`src/rtl/adc_spi_responder.sv`:
```
// adc_spi_responder: SPI responder standing in for the serial ADC on the MAIN
// acquisition path. After a power-up delay it accepts a convst rising edge and
// waits out a conversion time. It then latches a WIDTH-bit code and shifts it
// out MSB first on miso, one bit per sclk falling edge. The code comes from an
// internal ramp or from code_in, so code-density histograms can be exercised
// without a real converter.
//
// Ports:
//   clk       system clock (same domain as MAIN)
//   rst       asynchronous active-high reset
//   convst    conversion start, rising edge starts a conversion (async pin)
//   sclk      serial clock from MAIN (async pin), data advances on falling edge
//   sel_ext   0 = ramp code, 1 = code_in
//   code_in   external code, sampled when the conversion ends
//   miso      registered serial data out
//   busy      high while converting
//   conv_done one-cycle pulse when a code is latched
//   code_out  last latched code
module adc_spi_responder #(
  parameter int unsigned WIDTH        = 10,
  parameter int unsigned T_POWER_UP   = 150,
  parameter int unsigned T_CONVERSION = 230,
  parameter int unsigned STEP         = 1
) (
  input  logic             clk,
  input  logic             rst,
  input  logic             convst,
  input  logic             sclk,
  input  logic             sel_ext,
  input  logic [WIDTH-1:0] code_in,
  output logic             miso,
  output logic             busy,
  output logic             conv_done,
  output logic [WIDTH-1:0] code_out
);

  localparam int unsigned PuW = $clog2(T_POWER_UP + 1);
  localparam int unsigned CvW = $clog2(T_CONVERSION + 1);
  localparam int unsigned BcW = (WIDTH > 1) ? $clog2(WIDTH) : 1;

  localparam logic [PuW-1:0]   PuLast = PuW'(T_POWER_UP - 1);
  // Loading T_CONVERSION-1 and latching on zero keeps busy high T_CONVERSION cycles.
  localparam logic [CvW-1:0]   CvLoad = CvW'(T_CONVERSION - 1);
  localparam logic [BcW-1:0]   BcLoad = BcW'(WIDTH - 1);
  localparam logic [WIDTH-1:0] RampStep = WIDTH'(STEP);

  typedef enum logic [1:0] {StPowerUp, StIdle, StConvert, StShift} state_e;

  state_e           state_q, state_d;
  logic [PuW-1:0]   pu_cnt_q, pu_cnt_d;
  logic [CvW-1:0]   cv_cnt_q, cv_cnt_d;
  logic [BcW-1:0]   bit_cnt_q, bit_cnt_d;
  logic [WIDTH-1:0] shift_q, shift_d;
  logic [WIDTH-1:0] ramp_q, ramp_d;
  logic [WIDTH-1:0] code_q, code_d;
  logic             miso_q, miso_d;
  logic             busy_q, busy_d;
  logic             done_q, done_d;

  // [0],[1] form the 2-FF synchronizer, [2] is the edge-detect delay stage.
  // Events are therefore decided from registers and act on the third clk edge.
  logic [2:0]       convst_sync_q, convst_sync_d;
  logic [2:0]       sclk_sync_q, sclk_sync_d;
  logic             convst_rise;
  logic             sclk_fall;
  logic [WIDTH-1:0] latch_code;

  always_comb begin
    convst_sync_d = {convst_sync_q[1:0], convst};
    sclk_sync_d   = {sclk_sync_q[1:0], sclk};
    convst_rise   = convst_sync_q[1] & ~convst_sync_q[2];
    sclk_fall     = ~sclk_sync_q[1] & sclk_sync_q[2];
    latch_code    = sel_ext ? code_in : ramp_q;
  end

  always_comb begin
    state_d   = state_q;
    pu_cnt_d  = pu_cnt_q;
    cv_cnt_d  = cv_cnt_q;
    bit_cnt_d = bit_cnt_q;
    shift_d   = shift_q;
    ramp_d    = ramp_q;
    code_d    = code_q;
    miso_d    = miso_q;
    busy_d    = busy_q;
    done_d    = 1'b0;

    unique case (state_q)
      StPowerUp: begin
        // convst is not looked at here, so early edges are simply lost.
        if (pu_cnt_q == PuLast) begin
          state_d = StIdle;
        end else begin
          pu_cnt_d = pu_cnt_q + 1'b1;
        end
      end

      StIdle: begin
        if (convst_rise) begin
          state_d  = StConvert;
          cv_cnt_d = CvLoad;
          busy_d   = 1'b1;
        end
      end

      StConvert: begin
        // All convst/sclk events are ignored, including one coinciding with expiry.
        if (cv_cnt_q == '0) begin
          shift_d   = latch_code;
          code_d    = latch_code;
          miso_d    = latch_code[WIDTH-1];
          bit_cnt_d = BcLoad;
          done_d    = 1'b1;
          busy_d    = 1'b0;
          state_d   = StShift;
          if (!sel_ext) begin
            ramp_d = ramp_q + RampStep;
          end
        end else begin
          cv_cnt_d = cv_cnt_q - 1'b1;
        end
      end

      StShift: begin
        // convst has priority over a coincident sclk falling edge.
        if (convst_rise) begin
          miso_d   = 1'b0;
          state_d  = StConvert;
          cv_cnt_d = CvLoad;
          busy_d   = 1'b1;
        end else if (sclk_fall) begin
          if (bit_cnt_q == '0) begin
            miso_d  = 1'b0;
            state_d = StIdle;
          end else begin
            shift_d   = shift_q << 1;
            miso_d    = shift_q[WIDTH-2];
            bit_cnt_d = bit_cnt_q - 1'b1;
          end
        end
      end

      default: state_d = StPowerUp;
    endcase
  end

  always_ff @(posedge clk or posedge rst) begin
    if (rst) begin
      state_q       <= StPowerUp;
      pu_cnt_q      <= '0;
      cv_cnt_q      <= '0;
      bit_cnt_q     <= '0;
      shift_q       <= '0;
      ramp_q        <= '0;
      code_q        <= '0;
      miso_q        <= 1'b0;
      busy_q        <= 1'b0;
      done_q        <= 1'b0;
      convst_sync_q <= '0;
      sclk_sync_q   <= '0;
    end else begin
      state_q       <= state_d;
      pu_cnt_q      <= pu_cnt_d;
      cv_cnt_q      <= cv_cnt_d;
      bit_cnt_q     <= bit_cnt_d;
      shift_q       <= shift_d;
      ramp_q        <= ramp_d;
      code_q        <= code_d;
      miso_q        <= miso_d;
      busy_q        <= busy_d;
      done_q        <= done_d;
      convst_sync_q <= convst_sync_d;
      sclk_sync_q   <= sclk_sync_d;
    end
  end

  assign miso      = miso_q;
  assign busy      = busy_q;
  assign conv_done = done_q;
  assign code_out  = code_q;

endmodule

```
`config.mk`:
```
export PLATFORM = asap7
export DESIGN_NAME = adc_spi_responder
export DESIGN_NICKNAME = d
export VERILOG_FILES = /design/src/rtl/adc_spi_responder.sv
export SDC_FILE = /design/constraint.sdc
export NUM_CORES = 1
export LEC_CHECK = 0
export BUFFER_PORTS_ARGS = -buffer_cell BUFx2_ASAP7_75t_R
export CAP_MARGIN = 25
export CORE_MARGIN = 1.2
export CORE_UTILIZATION = 30
export CORNER = TC
export CTS_BUF_LIST = BUFx8_ASAP7_75t_R
export CTS_CLUSTER_SIZE = 28
export DETAILED_ROUTE_END_ITERATION = 16
export SLEW_MARGIN = 0
export SYNTH_ARGS = -nofsm -noshare
export SYNTH_HDL_FRONTEND = slang
export SYNTH_SLANG_ARGS = --single-unit
```
`constraint.sdc`:
```
# times in ps, capacitances in fF
create_clock -name clk -period 295 [get_ports clk]
set_clock_uncertainty 20 [all_clocks]
set_input_delay 59 -clock clk [delete_from_list [all_inputs] [get_ports clk]]
set_output_delay 59 -clock clk [all_outputs]
set_load 5 [all_outputs]
```
==> results of run 1 <==
[cell usage in the layout (no fill, tap or decap), types with 2 or more instances in the layout]
cell type,instances
INVx3_ASAP7_75t_R,2
AOI211x1_ASAP7_75t_R,3
OR2x2_ASAP7_75t_R,6
OR4x1_ASAP7_75t_R,7
TIEHIx1_ASAP7_75t_R,60
NOR2x1_ASAP7_75t_R,10
OA21x2_ASAP7_75t_R,15
OA211x2_ASAP7_75t_R,10
XOR2x2_ASAP7_75t_R,13
DFFASRHQNx1_ASAP7_75t_R,60
BUFx3_ASAP7_75t_R,20
OR3x1_ASAP7_75t_R,12
AND4x1_ASAP7_75t_R,4
BUFx2_ASAP7_75t_R,29
AND3x1_ASAP7_75t_R,8
NAND3x1_ASAP7_75t_R,3
BUFx6f_ASAP7_75t_R,6
AND2x2_ASAP7_75t_R,10
AOI21x1_ASAP7_75t_R,11
AO21x1_ASAP7_75t_R,17
BUFx8_ASAP7_75t_R,11
INVx2_ASAP7_75t_R,3
INVx1_ASAP7_75t_R,34
OR5x1_ASAP7_75t_R,5
AND5x1_ASAP7_75t_R,3
OAI21x1_ASAP7_75t_R,16
NAND2x1_ASAP7_75t_R,24
[metrics by stage]
stage,worst slack (ps),utilization,instance area (sq um),instances,hold WS (ps)
after floorplan,12.4,-,48.7,355,26.6
after global placement,12.2,0.363,54.3,484,26.9
after detailed placement,8.88,0.363,54.3,484,27.4
after CTS,5.51,0.379,56.7,502,3.41
after global routing,0.560,0.379,56.7,502,2.54
final,7.40,0.379,56.7,502,5.12
[report_power, final]
part | switching [mW] | leakage [nW] | internal (mW)
logic | 0.0219 | 32.8 | 0.0129
clock network | 0.0919 | 2.93 | 0.131
registers | 0.00284 | 10.0 | 0.167
total | 0.117 | 45.8 | 0.311
[cell families after synthesis]
group / after synthesis / share of synthesized area
other: 1 / 0.000949
DFF: 60 / 0.494
buffers and inverters: 49 / 0.0680
AOI/OAI and AO/OA: 79 / 0.197
xor gates and xnor gates: 14 / 0.0490
and+or+nand+nor: 93 / 0.191
[Yosys cell counts (2+ instances only)]
cell and count:
AOI211x1_ASAP7_75t_R 3, OR3x1_ASAP7_75t_R 12, DFFASRHQNx1_ASAP7_75t_R 60, AND3x1_ASAP7_75t_R 8
BUFx2_ASAP7_75t_R 6, OAI21x1_ASAP7_75t_R 16, AOI21x1_ASAP7_75t_R 11, AND4x1_ASAP7_75t_R 4
OA21x2_ASAP7_75t_R 15, NAND2x1_ASAP7_75t_R 24, AND5x1_ASAP7_75t_R 3, NAND3x1_ASAP7_75t_R 3
BUFx6f_ASAP7_75t_R 4, OR5x1_ASAP7_75t_R 5, XOR2x2_ASAP7_75t_R 13, OA211x2_ASAP7_75t_R 10
OR2x2_ASAP7_75t_R 6, INVx1_ASAP7_75t_R 34, BUFx3_ASAP7_75t_R 2, AO21x1_ASAP7_75t_R 17
AND2x2_ASAP7_75t_R 10, NOR2x1_ASAP7_75t_R 10, OR4x1_ASAP7_75t_R 7
[cell type report]
cell class / count / area, sq um / share of cell area
clock inverter: 5 / 0.321 / 0.00566
tie: 60 / 2.62 / 0.0463
inverter: 35 / 1.57 / 0.0278
timing repair buffer: 55 / 4.74 / 0.0835
multi-input combinational: 186 / 20.2 / 0.356
sequential: 60 / 22.7 / 0.401
tap: 90 / 2.62 / 0.0463
clock buffer: 11 / 1.92 / 0.0339
[metal layers]
metal | up-vias | track usage | routed length, um
M6 | 0 | 0 | 0
M5 | 0 | 0.0165 | 21
M3 | 129 | 0.0975 | 399
M1 | 1172 | - | -
M7 | - | 0 | 0
M2 | 1705 | 0.106 | 325
M4 | 21 | 0.0187 | 57
[timing repair]
item | CTS | global route
endpoints found under the hold margin | 2 | 0
setup buffers | 0 | 0
endpoints found under the setup margin | 0 | 1
hold buffers | 2 | 0
[worst min-delay path by stage]
stage                     start               end  slack (ps)  depth (start not counted)
4_1_cts                  convst  convst_sync_q[0]           3                          2
3_5_place_dp   convst_sync_q[0]  convst_sync_q[1]          27                          1
5_1_grt                  convst  convst_sync_q[0]           3                          2
2_1_floorplan  convst_sync_q[0]  convst_sync_q[1]          27                          1
6_report                 convst  convst_sync_q[0]           5                          2
3_3_place_gp   convst_sync_q[0]  convst_sync_q[1]          27                          1
[registers in the layout, summed over array words and instances, names as in the netlist]
name and count:
code_out 10, bit_cnt_q 4, miso 1, busy 1, state_q 2, ramp_q 10, convst_sync_q 3, conv_done 1
shift_q 9, pu_cnt_q 8, sclk_sync_q 3, cv_cnt_q 8
==> flow_summary.ini, run 1 <==
[floorplan]
io_pins = 28
chipHeight_um = 14.8
placementRows = 45
die-area_sq_um = 219
chipWidth_um = 14.8
floorplan.initialDensity = 0.308
placeableCoreArea_sq_um = 150

[setup_path]
crit_path_start = cv_cnt_q[1]
crit_path_end = ramp_q[2]
critical_path.max_stage_delay_ps = 64
worstReg2RegEnd = ramp_q[2]
worstPathBufferInverterCount = 1
r2r.worst_path.cells = 5
worstReg2RegStart = cv_cnt_q[1]
crit_type = reg2reg
timing.reg2reg.setup_slack_ps = 7
critPathCaptureType = flop
cp_data_arrival_time_ps = 302
crit_path_top_delay_cell = OR5x1_ASAP7_75t_R
critical_path.cell_chain = NAND3x1, OR5x1, BUFx6f, OR4x1, XOR2x2
cp.depth = 5
timing.critical_path.fanout_max = 10
worst_ep_required_time_ps = 310
crit_path_start_kind = flop
cp_top_family = simple AND/OR/NAND/NOR gates

[timing]
tightestPinTransition_ps = 113
tns_ps = 0
maxClockFrequency_mhz = 3480
drv_slew = 0
hold_viol_final = 0
report.final.setup_viol = 0
worst_slew_margin_rel = 0.646
period_share = 0.975
unrepaired_setup_endpoints_after_global_routing = no
fin_crit_ps = 288

[synthesis]
yosysTopAreaCellShare = 0.494
syn-instance-count = 296
asyncSetResetFlopFracSynth = 1.00
synth_top_cells_by_area = DFFASRHQNx1_ASAP7_75t_R 49%, NAND2x1_ASAP7_75t_R 4.6%, XOR2x2_ASAP7_75t_R 4.5%
synth_ff_type = DFFASRHQNx1_ASAP7_75t_R
synth-warning-count = 1
synth_sequential_area_ratio = 0.494
count_of_distinct_cell_types_in_the_synthesized_netlist = 36
postSynthRegisterBits = 60
syn_area_sq_um = 46.1
avgSynthCellArea_sq_um = 0.156
synth_largest_area_cell = DFFASRHQNx1_ASAP7_75t_R

[clock_network]
max_clock_buf_depth = 2
cts_buffers = 9
cts_tree = done
clock_latency_late_sink_ps = 53
htreeDepth = 3
cts_resized = 0
cts_root_buffer = BUFx8_ASAP7_75t_R
cts.clk_slew.worst_paths_ps = 14
cts.sink_count = 60

[routing]
post_drt_wl_per_cell_um = 1.60
dr.first_iter.drc_count = 84
final_ant_viol_nets = 0
routed-via-count = 3027
routed_wirelength_um = 803
vias_per_cell = 6.03
drt-pass1-iter-count = 4
drt_drc_violations_left = 0

[run]
max_cap_violations = 0

[power]
power.density_cell_area_nw_per_um2 = 7540
report.power.total_mw = 0.427
total_leakage_power_nw = 45.8
ir_worst_vdd_uv = 2320

[global_route]
grt_pass1_wl_um = 1360
grt_max_degree = 61
grtUsageTotal = 0.0490
global_route.overflow_total = 0
via_count_of_the_first_global_routing_pass = 2857

[cells_and_area]
fill_cells = 721
final_net_count = 422
area_growth_pct = 23.1
diodes = 0
post_route_cells_drive_above_1_share = 0.313

[worst_hold_path]
timing.hold.worst.class = in2reg

[status]
run_status = completed

[placement]
port_buffers = 27
post_detailed_placement_half_perimeter_wirelength_um = 589
finalWeightedCongestion = 0.538
(Power assumes the default switching activity.)
==> run 2: changes to the inputs <==
Settings changed: PLACE_DENSITY from default to 0.55.
==> run 2 against run 1 <==
Effect of this change:
- register-to-register slack worse by 3 ps
- total power fell by 0.29%
- clock power hardly changed
- sequential power hardly changed
- design area up 0.41%
- global-route usage grew 0.16 points
==> flow_summary.ini, run 2 (same netlist as run 1, synthesis figures left out) <==
[placement]
post_detailed_placement_half_perimeter_wirelength_um = 599
finalWeightedCongestion = 0.533
port_buffers = 27
setup_slack_after_placement_ps = 8.85
placed_area_sq_um = 54.6

[status]
run_status = completed

[setup_path]
timing.critical_path.fanout_max = 24
crit_type = reg2reg
critical_path.max_stage_delay_ps = 65
crit_path_start_kind = flop
cp_data_arrival_time_ps = 305
cp_top_family = simple AND/OR/NAND/NOR gates
cp.depth = 5
critical_path.cell_chain = NAND3x1, OR5x1, BUFx6f, OR5x1, XOR2x2
critPathCaptureType = flop
worstPathBufferInverterCount = 1
worst_ep_required_time_ps = 310
r2r.worst_path.cells = 5
crit_path_top_delay_cell = DFFASRHQNx1_ASAP7_75t_R
cp_dominant_cell_by_count = OR5x1_ASAP7_75t_R

[clock_network]
cts.sink_count = 60
clock_latency_late_sink_ps = 53
cts_tree = done
cts_setup_buffers = 0
cts.clk_slew.worst_paths_ps = 15
cts_root_buffer = BUFx8_ASAP7_75t_R
htreeDepth = 3
cts_resized = 0
max_clock_buf_depth = 2
cts_buffers = 9

[routing]
final_ant_viol_nets = 0
post_drt_wl_per_cell_um = 1.66
drt_drc_violations_left = 0
vias_per_cell = 6.08
routed_length_on_m4_um = 60
dr_wl_m3_um = 401
routed_wirelength_um = 836
routed-via-count = 3069
dr.first_iter.drc_count = 60
drt-pass1-iter-count = 2
wirelength_m2_um = 348

[floorplan]
chipWidth_um = 14.8
placeableCoreArea_sq_um = 150
chipHeight_um = 14.8
io_pins = 28
floorplan.initialDensity = 0.308
placementRows = 45
die-area_sq_um = 219

[timing]
tightestPinTransition_ps = 103
tns_ps = 0
hold_viol_final = 0
unrepaired_setup_endpoints_after_global_routing = no
period_share = 0.984
worst_hold_slack_ps = 3.89
report.final.setup_viol = 0
drv_slew = 0
timing.final.ws_setup_ps = 4.81
worst_slew_margin_rel = 0.678
fin_crit_ps = 290
maxClockFrequency_mhz = 3450

[global_route]
grt_pass1_wl_um = 1400
grt_max_degree = 61
grtUsageTotal = 0.0506
global_route.overflow_total = 0
via_count_of_the_first_global_routing_pass = 2938

[cells_and_area]
final_net_count = 425
layout.cell_area.non_filler_sq_um = 56.9
post_route_cells_drive_above_1_share = 0.320
diodes = 0
layout_common_cells = 60 x DFFASRHQNx1_ASAP7_75t_R, 60 x TIEHIx1_ASAP7_75t_R, 33 x INVx1_ASAP7_75t_R
area_growth_pct = 23.6

[worst_hold_path]
hold-path-cell-count = 2
timing.hold.worst.class = in2reg

[power]
ir_worst_vdd_uv = 2820
power.density_cell_area_nw_per_um2 = 7480
report.power.total_mw = 0.426
total_leakage_power_nw = 46.2

[run]
max_cap_violations = 0
==> run 2: metal layers <==
| layer | global-route usage | vias up | share of wire |
|---|---|---|---|
| M3 | 0.0965 | 120 | 0.48 |
| M7 | 0 | - | 0 |
| M2 | 0.114 | 1749 | 0.42 |
| M6 | 0 | 0 | 0 |
| M1 | - | 1178 | - |
| M5 | 0.0178 | 0 | 0.030 |
| M4 | 0.0198 | 22 | 0.072 |
==> run 2: path summary, 6_finish.rpt <==
path / slack (ps) / to / from
max reg2reg: 5 / ramp_q[8] / cv_cnt_q[1]
max: 5 / ramp_q[8] / cv_cnt_q[1]
max in group asynchronous: 205 / sclk_sync_q[2] / rst
min: 4 / convst_sync_q[0] / convst
min reg2reg: 25 / sclk_sync_q[1] / sclk_sync_q[0]
min in group asynchronous: 16 / conv_done / rst
==> run 2: timing repair <==
item	in CTS	in global routing
hold buffers	2	0
hold endpoints to repair	2	0
endpoints found under the setup margin	0	0
==> run 2: stage by stage <==
stage	util	cells
3_3_place_gp	0.365	487
4_1_cts	0.381	505
2_1_floorplan	-	355
3_5_place_dp	0.365	487
5_1_grt	0.381	505
6_report	0.381	505
==> run 2: power breakdown <==
group / switching [mW] / leakage, nW / total, mW / internal, mW
combinational: 0.0218 / 33.3 / 0.0350 / 0.0131
clock: 0.0988 / 2.90 / 0.221 / 0.123
sequential: 0.00288 / 10.0 / 0.170 / 0.167
total: 0.124 / 46.2 / 0.426 / 0.303
==> run 2: layout make-up <==
type                       count  area, sq um
multi-input combinational    186         20.2
clock inverter                 6        0.467
fill                         750         92.6
inverter                      35         1.57
tap                           90         2.62
tie                           60         2.62
timing repair buffer          58         5.00
clock buffer                  10         1.75
sequential                    60         22.7
==> run 3: changes to the inputs <==
Settings changed: CORE_ASPECT_RATIO from default to 0.8, HOLD_SLACK_MARGIN from default to 6.0.
==> run 3 against run 2 <==
Effect of this change:
- core utilization grew 0.37 points
- total power increased by 5.9%
- first-iteration DRC count rose by 83%
- routed wire length increased by 2.9%
- maximum frequency increased by 0.62%
- clock power increased by 11%
- global-route usage hardly changed
- via count is essentially flat
- sequential share of layout area fell by 0.15 points
- final cell count is 1.4% lower
- worst hold slack gained 14 ps
- die area is 0.17% higher
- largest power group unchanged
==> flow_summary.ini, run 3 (same netlist as run 1, synthesis figures left out) <==
[global_route]
grtUsageTotal = 0.0502
gr-max-usage-layer = M2
grt.m3_usage = 0.0842
via_count_of_the_first_global_routing_pass = 2875
grt_max_degree = 61
use_m2 = 0.130
global_route.overflow_total = 0
grt_use_m4 = 0.0155
grt_pass1_wl_um = 1410

[cells_and_area]
area_growth_pct = 24.0
layout_common_cells = 60 x DFFASRHQNx1_ASAP7_75t_R, 60 x TIEHIx1_ASAP7_75t_R, 33 x INVx1_ASAP7_75t_R
post_route_cells_drive_above_1_share = 0.325
multiInputGateArea_sq_um = 20.2
layout.cell_area.non_filler_sq_um = 57.2
final_core_utilization = 0.384
diodes = 0
fill_cells = 738
final_net_count = 428
layout.area.seq_sq_um = 22.7

[routing]
routed_wirelength_um = 860
post_drt_wl_per_cell_um = 1.73
dr.first_iter.drc_count = 110
drt-pass1-iter-count = 4
routed-via-count = 3070
vias_per_cell = 6.16
drt_drc_violations_left = 0
final_ant_viol_nets = 0

[timing]
timing.final.ws_setup_ps = 6.60
period_share = 0.978
maxClockFrequency_mhz = 3470
drv_slew = 0
tns_ps = 0
hold_viol_final = 0
unrepaired_setup_endpoints_after_global_routing = no
worst_slew_margin_rel = 0.676
fin_crit_ps = 288
report.final.setup_viol = 0
tightestPinTransition_ps = 104

[setup_path]
critical_path.cell_chain = NAND3x1, OR5x1, BUFx6f, OR4x1, XOR2x2
critPathCaptureType = flop
worstReg2RegStart = cv_cnt_q[5]
crit_path_start = cv_cnt_q[5]
timing.reg2reg.setup_slack_ps = 7
critical_path.max_stage_delay_ps = 65
worst_ep_required_time_ps = 310
cp_data_arrival_time_ps = 303
crit_type = reg2reg
crit_path_end = ramp_q[2]
crit_path_start_kind = flop
crit_path_top_delay_cell = DFFASRHQNx1_ASAP7_75t_R
r2r.worst_path.cells = 5
timing.critical_path.fanout_max = 9
worstReg2RegEnd = ramp_q[2]

[floorplan]
placeableCoreArea_sq_um = 149
die-area_sq_um = 219
floorplan.initialDensity = 0.310
placementRows = 40
chipHeight_um = 13.5
io_pins = 28
chipWidth_um = 16.3

[clock_network]
cts.sink_count = 60
max_clock_buf_depth = 2
cts_tree = done
clock_latency_late_sink_ps = 52
cts_buffers = 9
cts.clk_slew.worst_paths_ps = 15
cts_root_buffer = BUFx8_ASAP7_75t_R
htreeDepth = 3

[power]
share_clk_of_total_power = 0.544
power_frac_comb = 0.079
ir_worst_vdd_uv = 2500
total_leakage_power_nw = 47.1
netSwitchingFraction = 0.264
internal-power_mw = 0.332
p_switching_mw = 0.119
seqPwrFrac = 0.377
power.density_cell_area_nw_per_um2 = 7890

[placement]
port_buffers = 27
finalWeightedCongestion = 0.543
placed_area_sq_um = 54.2
setup_slack_after_placement_ps = 0.168
post_detailed_placement_half_perimeter_wirelength_um = 609

[run]
max_cap_violations = 0

[worst_hold_path]
timing.hold.worst.class = in2async

[status]
run_status = completed
==> run 3: metrics by stage <==
step	instances	hold slack, ps	power [mW]
floorplan	355	26.6	0.200
global placement	476	27.1	0.208
detailed placement	476	27.0	0.208
CTS	497	20.1	0.455
global route	498	18.4	0.466
finish	498	18.2	0.451
==> run 3: metal layers <==
layer | wire length (um) | vias to the layer above | share of wire
M7 | 0 | - | 0
M6 | 0 | 0 | 0
M5 | 25 | 0 | 0.029
M4 | 57 | 23 | 0.066
M3 | 366 | 118 | 0.43
M2 | 411 | 1745 | 0.48
M1 | - | 1184 | -
==> run 3: power by group through the flow <==
| stage | clock network, mW | registers (mW) | logic (mW) |
|---|---|---|---|
| floorplan | 0 | 0.174 | 0.0251 |
| global placement | 0 | 0.174 | 0.0345 |
| detailed placement | 0 | 0.174 | 0.0346 |
| CTS | 0.249 | 0.170 | 0.0355 |
| global route | 0.258 | 0.170 | 0.0380 |
| finish | 0.246 | 0.170 | 0.0356 |
==> run 3: critical path, delay by kind of cell, from the launching register on <==
| family | cells | cell delay, ps |
|---|---|---|
| AND/OR/NAND/NOR | 3 | 119 |
| buffers and inverters | 1 | 30 |
| flip-flops | 1 | 65 |
| XOR/XNOR | 1 | 35 |
==> run 3: worst min-delay path by stage <==
stage                           from                to  cells after the start
floorplan           convst_sync_q[0]  convst_sync_q[1]                      1
global placement    convst_sync_q[0]  convst_sync_q[1]                      1
detailed placement  convst_sync_q[0]  convst_sync_q[1]                      1
CTS                              rst    sclk_sync_q[0]                      3
global route                    sclk    sclk_sync_q[0]                      3
finish                           rst    sclk_sync_q[0]                      3
==> run 3: final cells by class <==
class / count / area share
clock buffers: 13 / 0.0398
clock inverters: 3 / 0.00383
inverters: 35 / 0.0275
multi-input cells: 186 / 0.353
flip-flops and latches: 60 / 0.398
well taps: 80 / 0.0408
tie cells: 60 / 0.0459
repair buffers: 61 / 0.0916
==> run 3: repair_timing <==
item,4_1_cts,5_1_grt
resized for setup,0,0
endpoints found under the setup margin,3,7
setup buffers,1,1
hold endpoints to repair,2,0
cloned,0,0
hold buffers,4,0
pin swaps,1,1
